`src/rtl/mips_ctrl_pkg.sv`:
```
// Shared types and encodings for the multicycle MIPS main controller:
// state enum, opcode constants, datapath select codes and the control bundle.
package mips_ctrl_pkg;

  localparam int OPC_W = 6;

  typedef enum logic [4:0] {
    IDLE    = 5'd0,
    FETCH0  = 5'd1,
    FETCH1  = 5'd2,
    FETCH2  = 5'd3,
    FETCH3  = 5'd4,
    DECODE  = 5'd5,
    MEMADR  = 5'd6,
    MEMRD   = 5'd7,
    MEMWB   = 5'd8,
    MEMWR   = 5'd9,
    EXEC    = 5'd10,
    ALUWB   = 5'd11,
    BRANCH  = 5'd12,
    ADDIEX  = 5'd13,
    ADDIWB  = 5'd14,
    JUMP    = 5'd15,
    ILLEGAL = 5'd16
  } state_t;

  localparam logic [OPC_W-1:0] OP_RTYPE = 6'b000000;
  localparam logic [OPC_W-1:0] OP_LW    = 6'b100011;
  localparam logic [OPC_W-1:0] OP_SW    = 6'b101011;
  localparam logic [OPC_W-1:0] OP_BEQ   = 6'b000100;
  localparam logic [OPC_W-1:0] OP_ADDI  = 6'b001000;
  localparam logic [OPC_W-1:0] OP_J     = 6'b000010;

  localparam logic [1:0] ALUOP_ADD   = 2'b00;
  localparam logic [1:0] ALUOP_SUB   = 2'b01;
  localparam logic [1:0] ALUOP_FUNCT = 2'b10;

  localparam logic [1:0] SRCB_WD   = 2'b00;
  localparam logic [1:0] SRCB_ONE  = 2'b01;
  localparam logic [1:0] SRCB_IMM  = 2'b10;
  localparam logic [1:0] SRCB_IMM4 = 2'b11;

  localparam logic [1:0] PCSRC_ALU    = 2'b00;
  localparam logic [1:0] PCSRC_ALUOUT = 2'b01;
  localparam logic [1:0] PCSRC_JUMP   = 2'b10;

  typedef struct packed {
    logic       fetch_en;
    logic       iord;
    logic       mem_write;
    logic [3:0] ir_write;
    logic       reg_write;
    logic       alu_src_a;
    logic [1:0] alu_src_b;
    logic [1:0] alu_op;
    logic [1:0] pc_src;
    logic       branch;
    logic       pc_write;
    logic       reg_dst;
    logic       mem_to_reg;
  } ctrl_t;

  function automatic state_t decode_next(input logic [OPC_W-1:0] op);
    case (op)
      OP_LW, OP_SW: return MEMADR;
      OP_RTYPE:     return EXEC;
      OP_BEQ:       return BRANCH;
      OP_ADDI:      return ADDIEX;
      OP_J:         return JUMP;
      default:      return ILLEGAL;
    endcase
  endfunction

endpackage

```
`src/rtl/mips_ctrl_decode.sv`:
```
// Pure state -> control-vector table; everything not set for a state stays 0,
// including unused encodings and ILLEGAL.
module mips_ctrl_decode
  import mips_ctrl_pkg::*;
(
  input  state_t state,
  output ctrl_t  ctrl
);

  always_comb begin
    ctrl = '0;
    case (state)
      FETCH0, FETCH1, FETCH2, FETCH3: begin
        ctrl.fetch_en  = 1'b1;
        ctrl.iord      = 1'b0;
        ctrl.alu_src_a = 1'b0;
        ctrl.alu_src_b = SRCB_ONE;
        ctrl.alu_op    = ALUOP_ADD;
        ctrl.pc_src    = PCSRC_ALU;
        ctrl.pc_write  = 1'b1;
        case (state)
          FETCH0:  ctrl.ir_write = 4'b0001;
          FETCH1:  ctrl.ir_write = 4'b0010;
          FETCH2:  ctrl.ir_write = 4'b0100;
          default: ctrl.ir_write = 4'b1000;
        endcase
      end
      // Precompute the branch target into ALUOut while the opcode is decoded.
      DECODE: begin
        ctrl.alu_src_b = SRCB_IMM4;
        ctrl.alu_op    = ALUOP_ADD;
      end
      MEMADR, ADDIEX: begin
        ctrl.alu_src_a = 1'b1;
        ctrl.alu_src_b = SRCB_IMM;
        ctrl.alu_op    = ALUOP_ADD;
      end
      MEMRD: ctrl.iord = 1'b1;
      MEMWB: begin
        ctrl.mem_to_reg = 1'b1;
        ctrl.reg_write  = 1'b1;
      end
      MEMWR: begin
        ctrl.iord      = 1'b1;
        ctrl.mem_write = 1'b1;
      end
      EXEC: begin
        ctrl.alu_src_a = 1'b1;
        ctrl.alu_src_b = SRCB_WD;
        ctrl.alu_op    = ALUOP_FUNCT;
      end
      ALUWB: begin
        ctrl.reg_dst   = 1'b1;
        ctrl.reg_write = 1'b1;
      end
      BRANCH: begin
        ctrl.alu_src_a = 1'b1;
        ctrl.alu_src_b = SRCB_WD;
        ctrl.alu_op    = ALUOP_SUB;
        ctrl.pc_src    = PCSRC_ALUOUT;
        ctrl.branch    = 1'b1;
      end
      ADDIWB: ctrl.reg_write = 1'b1;
      JUMP: begin
        ctrl.pc_src   = PCSRC_JUMP;
        ctrl.pc_write = 1'b1;
      end
      default: ctrl = '0;
    endcase
  end

endmodule

```
`src/rtl/mips_main_fsm.sv`:
```
// Multicycle MIPS main controller: byte-wise fetch, decode, then per-opcode
// execute/memory/writeback. Moore outputs decoded from the state register.
module mips_main_fsm
  import mips_ctrl_pkg::*;
#(
  parameter int unsigned MEM_RD_WAIT = 0
) (
  input  logic        clk_i_top,
  input  logic        rst_i_top,
  input  logic [31:0] instr,
  output logic        fetch_en,
  output logic        IorD,
  output logic        MemWrite,
  output logic [3:0]  IRWrite,
  output logic        RegWrite,
  output logic        ALUSrcA,
  output logic [1:0]  ALUSrcB,
  output logic [1:0]  ALUOp,
  output logic [1:0]  PCSrc,
  output logic        Branch,
  output logic        PCWrite,
  output logic        RegDst,
  output logic        MemtoReg,
  output logic        illegal_o
);

  localparam logic [3:0] WAIT_LAST = 4'(MEM_RD_WAIT);

  state_t           state;
  logic [OPC_W-1:0] opcode;
  logic [3:0]       wait_cnt;
  ctrl_t            ctrl;
  logic             unused_instr;

  assign unused_instr = ^instr[25:0];

  always_ff @(posedge clk_i_top or negedge rst_i_top) begin
    if (!rst_i_top) begin
      state     <= IDLE;
      opcode    <= '0;
      wait_cnt  <= '0;
      illegal_o <= 1'b0;
    end else begin
      case (state)
        IDLE:   state <= FETCH0;
        FETCH0: state <= FETCH1;
        FETCH1: state <= FETCH2;
        FETCH2: state <= FETCH3;
        FETCH3: state <= DECODE;
        DECODE: begin
          opcode <= instr[31:26];
          state  <= decode_next(instr[31:26]);
          if (decode_next(instr[31:26]) == ILLEGAL) illegal_o <= 1'b1;
        end
        MEMADR: state <= (opcode == OP_LW) ? MEMRD : MEMWR;
        // Hold in MEMRD for MEM_RD_WAIT extra cycles before writeback.
        MEMRD: begin
          if (wait_cnt == WAIT_LAST) begin
            wait_cnt <= '0;
            state    <= MEMWB;
          end else begin
            wait_cnt <= wait_cnt + 4'd1;
          end
        end
        EXEC:    state <= ALUWB;
        ADDIEX:  state <= ADDIWB;
        MEMWB, MEMWR, ALUWB, BRANCH, ADDIWB, JUMP: state <= FETCH0;
        ILLEGAL: state <= ILLEGAL;
        default: state <= IDLE;
      endcase
    end
  end

  mips_ctrl_decode u_decode (
    .state (state),
    .ctrl  (ctrl)
  );

  assign fetch_en = ctrl.fetch_en;
  assign IorD     = ctrl.iord;
  assign MemWrite = ctrl.mem_write;
  assign IRWrite  = ctrl.ir_write;
  assign RegWrite = ctrl.reg_write;
  assign ALUSrcA  = ctrl.alu_src_a;
  assign ALUSrcB  = ctrl.alu_src_b;
  assign ALUOp    = ctrl.alu_op;
  assign PCSrc    = ctrl.pc_src;
  assign Branch   = ctrl.branch;
  assign PCWrite  = ctrl.pc_write;
  assign RegDst   = ctrl.reg_dst;
  assign MemtoReg = ctrl.mem_to_reg;

endmodule
```
`config.mk`:
```
export PLATFORM = asap7
export DESIGN_NAME = mips_main_fsm
export DESIGN_NICKNAME = d
export VERILOG_FILES = /design/src/rtl/mips_ctrl_pkg.sv /design/src/rtl/mips_ctrl_decode.sv /design/src/rtl/mips_main_fsm.sv
export SDC_FILE = /design/constraint.sdc
export NUM_CORES = 1
export LEC_CHECK = 0
export ABC_AREA = 1
export BUFFER_PORTS_ARGS = -buffer_cell BUFx3_ASAP7_75t_R
export CAP_MARGIN = 20
export CORE_MARGIN = 1
export CORE_UTILIZATION = 45
export CORNER = TC
export CTS_BUF_LIST = BUFx16f_ASAP7_75t_R
export DETAILED_ROUTE_END_ITERATION = 10
export PLACE_DENSITY = 0.76
export SYNTH_ARGS = -nofsm -noshare
export SYNTH_HDL_FRONTEND = slang
export SYNTH_SLANG_ARGS = --single-unit
```
`constraint.sdc`:
```
# times in ps, capacitances in fF
create_clock -name clk_i_top -period 260 [get_ports clk_i_top]
set_input_delay 26 -clock clk_i_top [delete_from_list [all_inputs] [get_ports clk_i_top]]
set_output_delay 26 -clock clk_i_top [all_outputs]
set_load 2 [all_outputs]
```
Word-level counts from Yosys, hierarchy flattened

Index checks and enable logic that the tools add are counted.

$add $sub $neg: 1
Equal/unequal tests: 24
Multiplexer cells: 19
Reduce and logical (&&, ||, !) cells: 12

Operator list:

| operator                                             | count |
|---|---|
| case mux 5 bit (11 select lines)                     | 1 |
| equality test 5 x 4 -> 1 bit (second input constant) | 8 |
| case mux 5 bit (5 select lines)                      | 1 |
| equality test 5 x 3 -> 1 bit (second input constant) | 4 |
| case mux 4 bit (5 select lines)                      | 1 |
| equality test 6 bit (second input constant)          | 3 |
| 2-to-1 mux 4 bit                                     | 3 |
| case mux 4 bit (3 select lines)                      | 1 |
| equality test 5 x 2 -> 1 bit (second input constant) | 2 |
| equality test 5 bit (second input constant)          | 2 |
| 2-to-1 mux 5 bit                                     | 2 |
| 2-to-1 mux 1 bit                                     | 9 |
| OR reduction 4 bit                                   | 2 |
| OR reduction 7 bit                                   | 1 |
| equality test 6 x 2 -> 1 bit (second input constant) | 1 |
| equality test 6 x 3 -> 1 bit (second input constant) | 1 |
| equality test 6 x 4 -> 1 bit (second input constant) | 1 |
| logical NOT 6 bit                                    | 1 |
| OR reduction 2 bit                                   | 3 |
| equality test 5 x 1 -> 1 bit (second input constant) | 1 |
| logical NOT 5 bit                                    | 1 |
| OR reduction 5 bit                                   | 1 |
| adder 4 x 1 -> 4 bit (second input constant)         | 1 |
| logical NOT 4 bit                                    | 1 |
| 4 further kinds                                      | 4 |

Output and inout port bits: 20
Bits of input ports: 34
Logic and storage cells: 60
Bits in registers: 16

Depth between registers and ports, before layout

Gate-level depths: netlist of the first run.

Depth in word-level cells: 6
Gate-level depth with buffers: 8
Depth with buffers taken out: 8

By module

A second synthesis of the first run with hierarchy kept.

Cells, all modules: 177
Area, all modules: 22.789 sq um

By module, submodules not included:

| module           | seq. area each (sq um) | area each (sq um) | times used | cells each |
|---|---|---|---|---|
| mips_main_fsm    | 6.065                  | 17.117            | 1          | 125 |
| mips_ctrl_decode | 0.000                  | 5.672             | 1          | 52 |

Least setup slack after synthesis of the first run

No wires, ideal clock.

Path type: register to output
Start: register state[0]
End: output port ALUSrcA
Data arrival time: 221.4 ps
Buffers on the path: 0
Stages on the path, launching flop included: 7
Data required time: 234.0 ps
Setup slack: 12.6 ps
Cells stage by stage: DFFASRHQNx1 > INVx3 > NAND3x2 > INVx3 > NAND2x1 > NAND2x1 > OR3x1

Word-level cells in the longest chain between the ends: 3
Elaborated cells on any way between the ends: 6
Those cells by class: eq/ne (4); mux (1); reduce/logical (1)

Ends and longest elaborated chain:

| item                                                                                | line                   | text |
|---|---|---|
| start, declared                                                                     | mips_main_fsm.sv:29    | `state_t state;` |
| start signal, assigned                                                              | mips_main_fsm.sv:52    | `state <= decode_next(instr[31:26]);` |
| start signal, assigned                                                              | mips_main_fsm.sv:55    | `MEMADR: state <= (opcode == OP_LW) ? MEMRD : MEMWR;` |
| equality test 5 x 3 -> 1 bit / equality test 5 x 4 -> 1 bit (equally long branches) | mips_ctrl_decode.sv:12 | `case (state)` |
| OR reduction 4 bit (no line) (*)                                                    | -                      |  |
| 2-to-1 mux 1 bit (*)                                                                | mips_ctrl_decode.sv:12 |  |
| end, declared                                                                       | mips_main_fsm.sv:16    | `output logic ALUSrcA,` |

Every way passes the cells marked *; elsewhere a longest branch is shown, timed or not.

Worst setup path after layout of the first run

Start: register state[0]
End: output port PCWrite

Word-level cells in the longest chain between the ends: 3
Elaborated cells on any way between the ends: 7
Those cells by class: eq/ne (5); mux (1); reduce/logical (1)

Ends and longest elaborated chain:

| item                                                 | line                   | text |
|---|---|---|
| equality test 5 x 4 -> 1 bit (tied with other cells) | mips_ctrl_decode.sv:12 |  |
| OR reduction 5 bit (no line) (*)                     | -                      |  |
| 2-to-1 mux 1 bit (*)                                 | mips_ctrl_decode.sv:12 |  |
| end, declared                                        | mips_main_fsm.sv:21    | `output logic PCWrite,` |

Marked as above.

==> results.json, run 1 <==
{
  "ant_nets": 0,
  "drive_above_1_share": 0.458,
  "r2r-end": "wait_cnt[3]",
  "synth_cell_type_count": 27,
  "hold_path.class": "input pin to asynchronous set/reset pin",
  "clockBufferDepth": 2,
  "synth_ff_type": "DFFASRHQNx1",
  "crit_path_end_kind": "output port",
  "failed_checks": "setup timing",
  "finalCritPeriodShare": 1.07,
  "remaining_drc_errors": 0,
  "drt_pre_antenna_iters": 2,
  "ys_seq_area_frac": 0.327,
  "ff2ff_path_depth": 8,
  "fmax_mhz": 3590,
  "ys.warnings.count": 1,
  "ir_drop_v": 0.00873,
  "path_class": "register to output port",
  "num_vias": 1323,
  "post_drt_wl_per_cell_um": 1.29,
  "fp-row-count": 23,
  "cellPowerDensity_nw_per_um2": 22600,
  "clock_skew_ps": 1.68,
  "final_common_cell": "BUFx3",
  "grt_max_degree": 17,
  "cts_inserted_buffers": 3,
  "dp.cells": 239,
  "cp-start-kind": "register",
  "layout_common_cells": "BUFx3 (46), NOR2x1 (27), NAND2x1 (18), DFFASRHQNx1 (16), TIEHIx1 (16)",
  "ys_ff_latch": 16,
  "synth_area_um2": 18.5,
  "r2r_setup_slack_ps": 7,
  "r2r-start": "state[0]",
  "required_ps": 234,
  "synth_cells": 146,
  "drt_iter0_markers": 14,
  "numPortBuffers": 27,
  "cpMostUsedCell": "NOR2x2",
  "clock_latency_ps": 35,
  "cts_num_sinks": 16,
  "tightest_slew_ps": 68.5,
  "start_util": 0.469,
  "hold_viol": 0,
  "die_h_um": 8.42,
  "status": "finished with violations",
  "fin_ws_ps": -18.2,
  "fp.dieW_um": 8.42,
  "p_leak_nw": 24.1,
  "layout.nets": 248,
  "avgViaCountPerCell": 5.13,
  "avgSynthCellArea_um2": 0.127,
  "routabilityCongestion": 0.466,
  "cpMaxStageDelayCell": "DFFASRHQNx1",
  "synth.top_cell.area_share": 0.327,
  "dieArea_um2": 70.9,
  "maxCapViolCount": 0,
  "area_growth_pct": 41.9,
  "path_clk_slew_ps": 9,
  "slowest_delay_ps": 75,
  "crit_fanout": 3,
  "ys_top_cells_by_area": "DFFASRHQNx1 (33%), NOR2x1 (13%), NAND2x1 (10%)",
  "instances_no_fill": 258,
  "grt_first_pass_wirelength_um": 554,
  "p_total_uw": 596,
  "drt-total-wl_um": 332,
  "diodes": 0,
  "cts_max_level": 1,
  "slew_viol_final": 0,
  "setup_viol": 7,
  "synth_top_area_cell": "DFFASRHQNx1",
  "pin_count": 54,
  "grt-ovfl-total": 0,
  "critPathArrivalTime_ps": 252,
  "grt_pass1_vias": 1321,
  "track_usage": 0.0606,
  "synthArstFlopShare": 1.00,
  "dp_hpwl_um": 273,
  "slew_headroom": 0.786,
  "cts_tree": "done",
  "finalCriticalPeriod_ps": 278,
  "core_um2": 39.6,
  "crit_chain": "BUFx6f > NAND3x2 > NOR2x2 > NOR2x2 > NAND2x2 > AO21x1 > BUFx3",
  "root_buffer": "BUFx16f",
  "rsz0062_at_grt": "true"
}
-- stage by stage --
stage	setup slack [ps]	hold slack, ps	setup TNS [ps]	util	cell area, um2
floorplan	12.6	4.84	0	-	19.2
global placement	6.80	28.7	0	0.588	23.3
detailed placement	4.01	29.1	0	0.588	23.3
CTS	-19.0	8.90	-95.1	0.645	25.5
global route	-25.3	10.8	-141	0.665	26.3
finish	-18.2	8.43	-83.3	0.665	26.3
-- how the worst max path moves through the flow --
| stage | from | endpoint | slack, ps | cells after the start |
|---|---|---|---|---|
| finish | state[0] | PCWrite | -18 | 7 |
| global route | state[0] | PCWrite | -25 | 7 |
| CTS | state[0] | ALUSrcA | -19 | 7 |
| detailed placement | state[1] | RegWrite | 4 | 7 |
| global placement | state[0] | ALUSrcA | 7 | 7 |
| floorplan | state[0] | ALUSrcA | 13 | 6 |
-- sequential cells by signal, indices dropped and copies added, names as in the netlist --
register,cells
opcode,6
state,5
wait_cnt,4
illegal_o,1
-- synth_stat cells (3+ instances only) --
library cell,number
NAND3x2,3
AO21x1,7
AO21x2,3
NAND3x1,3
DFFASRHQNx1,16
OAI21x1,4
INVx3,3
NOR2x2,5
NAND2x2,3
NAND2x1,22
INVx2,3
NOR2x1,27
OR3x1,4
AND2x2,6
INVx1,18
-- worst max-delay path: cells and delay by family, from the launching register on --
kind / cells / cell delay, ps
AND/OR/NAND/NOR: 4 / 68
buffers and inverters: 2 / 49
flip-flops: 1 / 75
AO/OA/AOI/OAI: 1 / 23
-- kinds of logic after synthesis --
group | after synthesis | synth area share
compound gates | 19 | 0.106
buf+inv | 28 | 0.0873
simple gates | 78 | 0.443
flops | 16 | 0.327
xor+xnor | 4 | 0.0346
other cells | 1 | 0.00236
-- final cells by class --
cell class	instances	area, um2
Clock buffer	3	0.962
Fill cell	213	13.3
Inverter	24	1.22
Multi-Input combinational cell	101	11.2
Sequential cell	16	6.07
Tap cell	46	1.34
Tie cell	16	0.700
Timing Repair Buffer	52	4.83
-- power by group --
group	switching (mW)	total [mW]	internal (mW)
logic	0.189	0.372	0.183
clock network	0.0274	0.107	0.0797
registers	0.0212	0.116	0.0953
-- timing repair --
item | CTS | global route
setup buffers | 8 | 7
hold buffers | 1 | 0
gates cloned | 0 | 0
setup endpoints to repair | 13 | 12
pin swaps | 4 | 8
endpoints found under the hold margin | 16 | 0
resized for setup | 7 | 4
-- metal layers --
metal	global-route usage	wire length, um	vias to the layer above
M7	0	0	-
M6	0	0	0
M5	0.0164	5	0
M4	0.0180	28	6
M3	0.134	172	49
M2	0.126	125	712
M1	-	-	556
Power figures use the tool's default switching activity.
==> run 2: changes to the inputs <==
--- a/config.mk
+++ b/config.mk
@@ -8,12 +8,13 @@
 export ABC_AREA = 1
 export BUFFER_PORTS_ARGS = -buffer_cell BUFx3_ASAP7_75t_R
 export CAP_MARGIN = 20
+export CORE_ASPECT_RATIO = 1.25
 export CORE_MARGIN = 1
-export CORE_UTILIZATION = 45
+export CORE_UTILIZATION = 50
 export CORNER = TC
 export CTS_BUF_LIST = BUFx16f_ASAP7_75t_R
 export DETAILED_ROUTE_END_ITERATION = 10
-export PLACE_DENSITY = 0.76
+export PLACE_DENSITY = 0.83
 export SYNTH_ARGS = -nofsm -noshare
 export SYNTH_HDL_FRONTEND = slang
 export SYNTH_SLANG_ARGS = --single-unit
==> constraint.sdc (replaced) <==
# times in ps, capacitances in fF
create_clock -name clk_i_top -period 300 [get_ports clk_i_top]
set_input_delay 30 -clock clk_i_top [delete_from_list [all_inputs] [get_ports clk_i_top]]
set_output_delay 30 -clock clk_i_top [all_outputs]
set_load 2 [all_outputs]
==> results.json, run 2 (same netlist as run 1, synthesis figures left out) <==
{
  "cp-start-kind": "register",
  "dpl_cell_area_um2": 22.8,
  "multi_input_comb_area_um2": 11.0,
  "core_um2": 35.0,
  "dp_hpwl_um": 277,
  "fp-row-count": 24,
  "clock_skew_ps": 1.36,
  "clockBufferDepth": 2,
  "pin_count": 54,
  "track_usage": 0.0658,
  "layout_common_cells": "BUFx3 (31), NOR2x1 (27), NAND2x1 (22), INVx1 (17)",
  "fmax_mhz": 3390,
  "drive_above_1_share": 0.376,
  "setup_viol": 0,
  "layout.nets": 230,
  "wl_m4_um": 18,
  "cellPowerDensity_nw_per_um2": 19100,
  "routabilityCongestion": 0.488,
  "dr_wl_m3_um": 174,
  "path_clk_slew_ps": 9,
  "crit_chain": "INVx3 > NAND3x2 > BUFx6f > AO21x2 > NAND2x2 > OR2x2 > BUFx3",
  "fp.dieW_um": 7.45,
  "ir_drop_v": 0.0102,
  "dieArea_um2": 65.6,
  "slowest_delay_ps": 82,
  "seq_area_um2": 6.07,
  "cts_inserted_buffers": 3,
  "crit_family": "flip-flops",
  "status": "finished clean",
  "critPathArrivalTime_ps": 265,
  "cpMaxStageDelayCell": "DFFASRHQNx1",
  "slew_headroom": 0.796,
  "maxCapViolCount": 0,
  "wirelength_m2_um": 120,
  "cts_num_sinks": 16,
  "cts_tree": "done",
  "postLayoutCellArea_um2": 24.4,
  "crit_path_end_kind": "output port",
  "p_total_uw": 465,
  "tightest_slew_ps": 65.4,
  "final_common_cell": "BUFx3",
  "path_class": "register to output port",
  "slew_viol_final": 0,
  "grt_pass1_vias": 1271,
  "fin_setup_tns_ps": 0,
  "required_ps": 270,
  "largest_reg_flops": 6,
  "drt-total-wl_um": 321,
  "die_h_um": 8.81,
  "hold_path.class": "input pin to asynchronous set/reset pin",
  "finalCriticalPeriod_ps": 295,
  "grt_max_degree": 17,
  "avgViaCountPerCell": 5.08,
  "area_growth_pct": 31.4,
  "nFillCells": 179,
  "start_util": 0.530,
  "drt_pre_antenna_iters": 2,
  "regMostFlops": "opcode",
  "drt_iter0_markers": 12,
  "hold_viol": 0,
  "cts_max_level": 1,
  "crit_fanout": 4,
  "cp_num_buf_inv": 3,
  "remaining_drc_errors": 0,
  "clock_latency_ps": 36,
  "finalCritPeriodShare": 0.983,
  "ant_nets": 0,
  "rsz0062_at_grt": "true",
  "numPortBuffers": 27,
  "grt_first_pass_wirelength_um": 560,
  "top_regs": "opcode (6), state (5), wait_cnt (4)",
  "grt-ovfl-total": 0,
  "p_leak_nw": 20.5,
  "diodes": 0,
  "num_vias": 1229,
  "post_drt_wl_per_cell_um": 1.33,
  "root_buffer": "BUFx16f"
}
run 2: cell count changes in the layout (fill, tap and decap cells not counted), sizes merged:
cell  previous run  this run
BUF             55        37
run 2: timing repair:
action                     in CTS  in global routing
gates resized for setup         1                  2
setup endpoints to repair       1                  4
setup buffers                   2                  1
pin swaps                       3                  3
hold endpoints to repair       16                  0
hold buffers                    1                  0
run 2: worst paths after layout:
path	depth (start not counted)	to	startpoint	slack (ps)
max	7	ALUSrcB[0]	state[1]	5
min	2	wait_cnt[1]	rst_i_top	11
max reg2reg	5	opcode[3]	state[3]	50
min reg2reg	1	illegal_o	illegal_o	56
max in group asynchronous	2	state[4]	rst_i_top	274
min in group clk_i_top	2	opcode[2]	instr[28]	18
run 2: layout make-up:
class,count,area share
tie cells,16,0.0287
flip-flops and latches,16,0.249
clock buffers,3,0.0395
well taps,48,0.0575
multi-input cells,101,0.450
repair buffers,34,0.126
inverters,24,0.0491
run 2: power by group:
group          leakage [nW]  switching [mW]  internal, mW
Combinational          16.4           0.147         0.121
Sequential             2.60          0.0206        0.0826
Clock                  1.53          0.0245        0.0691
run 2: through the flow:
step / std cells / util / hold slack, ps / setup slack (ps)
floorplan: 161 / - / 8.84 / 48.6
global placement: 235 / 0.651 / 32.6 / 34.5
detailed placement: 235 / 0.651 / 33.1 / 32.0
CTS: 241 / 0.688 / 12.2 / 0.830
global route: 242 / 0.696 / 12.9 / -2.47
finish: 242 / 0.696 / 11.5 / 5.16
run 2: layer usage:
metal  part of all wire  GRT usage
M2                 0.37      0.131
M3                 0.54      0.145
M4                0.056     0.0209
M5                0.019     0.0203
M6                    0          0
M7                    0          0
==> run 3: changes to the inputs <==
--- a/config.mk
+++ b/config.mk
@@ -8,7 +8,6 @@
 export ABC_AREA = 1
 export BUFFER_PORTS_ARGS = -buffer_cell BUFx3_ASAP7_75t_R
 export CAP_MARGIN = 20
-export CORE_ASPECT_RATIO = 1.25
 export CORE_MARGIN = 1
 export CORE_UTILIZATION = 50
 export CORNER = TC
==> results.json, run 3 (same netlist as run 1, synthesis figures left out) <==
{
  "fp-row-count": 22,
  "path_clk_slew_ps": 9,
  "final_common_cell": "BUFx3",
  "routabilityCongestion": 0.473,
  "crit_path_end_kind": "output port",
  "root_buffer": "BUFx16f",
  "fmax_mhz": 3410,
  "finalCriticalPeriod_ps": 293,
  "finalCritPeriodShare": 0.977,
  "cp-start-kind": "register",
  "track_usage": 0.0655,
  "top_regs": "opcode (6), state (5), wait_cnt (4)",
  "clock_latency_ps": 36,
  "drive_above_1_share": 0.367,
  "post_drt_wl_per_cell_um": 1.30,
  "fp.dieW_um": 8.09,
  "grt_max_degree": 17,
  "area_growth_pct": 30.2,
  "core_um2": 35.9,
  "wirelength_m2_um": 121,
  "cts_max_level": 1,
  "cts_inserted_buffers": 3,
  "sw_frac_of_total": 0.412,
  "status": "finished clean",
  "instances_no_fill": 240,
  "tightest_slew_ps": 64.0,
  "required_ps": 270,
  "start_util": 0.516,
  "cts_num_sinks": 16,
  "hold_viol": 0,
  "diodes": 0,
  "remaining_drc_errors": 0,
  "maxCapViolCount": 0,
  "dieArea_um2": 65.4,
  "ir_drop_v": 0.00644,
  "numPortBuffers": 27,
  "avgViaCountPerCell": 5.58,
  "dr_wl_m3_um": 157,
  "pin_count": 54,
  "cts_tree": "done",
  "clockBufferDepth": 2,
  "path_class": "register to output port",
  "dp.cells": 231,
  "layout_common_cells": "BUFx3 (35), NOR2x1 (27), NAND2x1 (22), INVx1 (18)",
  "hold_path.class": "input pin to asynchronous set/reset pin",
  "power_switching_uw": 189,
  "cts-resized-gates": 0,
  "pwr-share-seq": 0.216,
  "fin_util": 0.672,
  "regMostFlops": "opcode",
  "grt_pass1_vias": 1304,
  "drt_pre_antenna_iters": 1,
  "crit_fanout": 5,
  "power_frac_clock": 0.204,
  "rsz0062_at_grt": "true",
  "setup_viol": 0,
  "dp_hpwl_um": 265,
  "p_leak_nw": 20.4,
  "largest_reg_flops": 6,
  "critPathArrivalTime_ps": 263,
  "die_h_um": 8.09,
  "wl_m4_um": 27,
  "layout.nets": 232,
  "ant_nets": 0,
  "clock_skew_ps": 1.32,
  "slew_viol_final": 0,
  "combPwrFrac": 0.580,
  "drt-total-wl_um": 313,
  "intPower_uw": 270,
  "num_vias": 1339,
  "slew_headroom": 0.800,
  "postLayoutCellArea_um2": 24.1,
  "grt_first_pass_wirelength_um": 555,
  "cellPowerDensity_nw_per_um2": 19000,
  "dpl_cell_area_um2": 22.7,
  "drt_iter0_markers": 0,
  "grt-ovfl-total": 0
}
run 3: per-layer routing:
layer,GRT usage,up-vias,part of all wire
M7,0,-,0
M6,0,0,0
M5,0.0203,0,0.022
M4,0.0206,10,0.086
M3,0.136,70,0.50
M2,0.141,734,0.39
M1,-,525,-
run 3: layout make-up:
class	instances	area, um2
flip-flops and latches	16	6.07
well taps	44	1.28
tie cells	16	0.700
multi-input cells	101	10.8
fillers	200	11.8
clock buffers	3	0.962
inverters	24	1.18
repair buffers	36	3.13
run 3: worst paths after layout:
kind,startpoint,endpoint,slack [ps],cells after the start
min in group clk_i_top,instr[28],opcode[2],19,2
worst max register to register,state[4],opcode[1],51,7
worst min register to register,illegal_o,illegal_o,55,1
worst max-delay path,state[3],ALUSrcB[0],7,6
max in group asynchronous,rst_i_top,opcode[3],274,2
worst min-delay path,rst_i_top,wait_cnt[3],11,2
run 3: timing repair:
action,CTS,global route
setup buffers,1,4
pin swaps,0,2
hold buffers,1,0
hold endpoints to repair,16,0
endpoints found under the setup margin,1,3
run 3: power by group through the flow:
stage	logic [mW]	registers, mW	clock network, mW
3_3_place_gp	0.250	0.103	0
5_1_grt	0.278	0.100	0.0968
3_5_place_dp	0.252	0.104	0
4_1_cts	0.260	0.0997	0.0938
2_1_floorplan	0.192	0.105	0
6_report	0.266	0.0993	0.0934
run 3: per-stage QoR:
stage | setup slack (ps) | hold WS, ps | setup TNS, ps | total power, mW
floorplan | 48.6 | 8.84 | 0 | 0.297
global placement | 33.6 | 33.1 | 0 | 0.353
detailed placement | 30.9 | 33.3 | 0 | 0.357
CTS | 0.545 | 12.5 | 0 | 0.453
global route | -0.694 | 13.6 | -1.24 | 0.475
finish | 6.96 | 11.1 | 0 | 0.459
run 3: critical path, stage by stage (launching register included):
cell	delay (ps)
DFFASRHQNx1	79
NAND2x1	47
NOR2x2	26
NOR2x2	19
NAND2x2	12
OR2x2	23
BUFx3	19
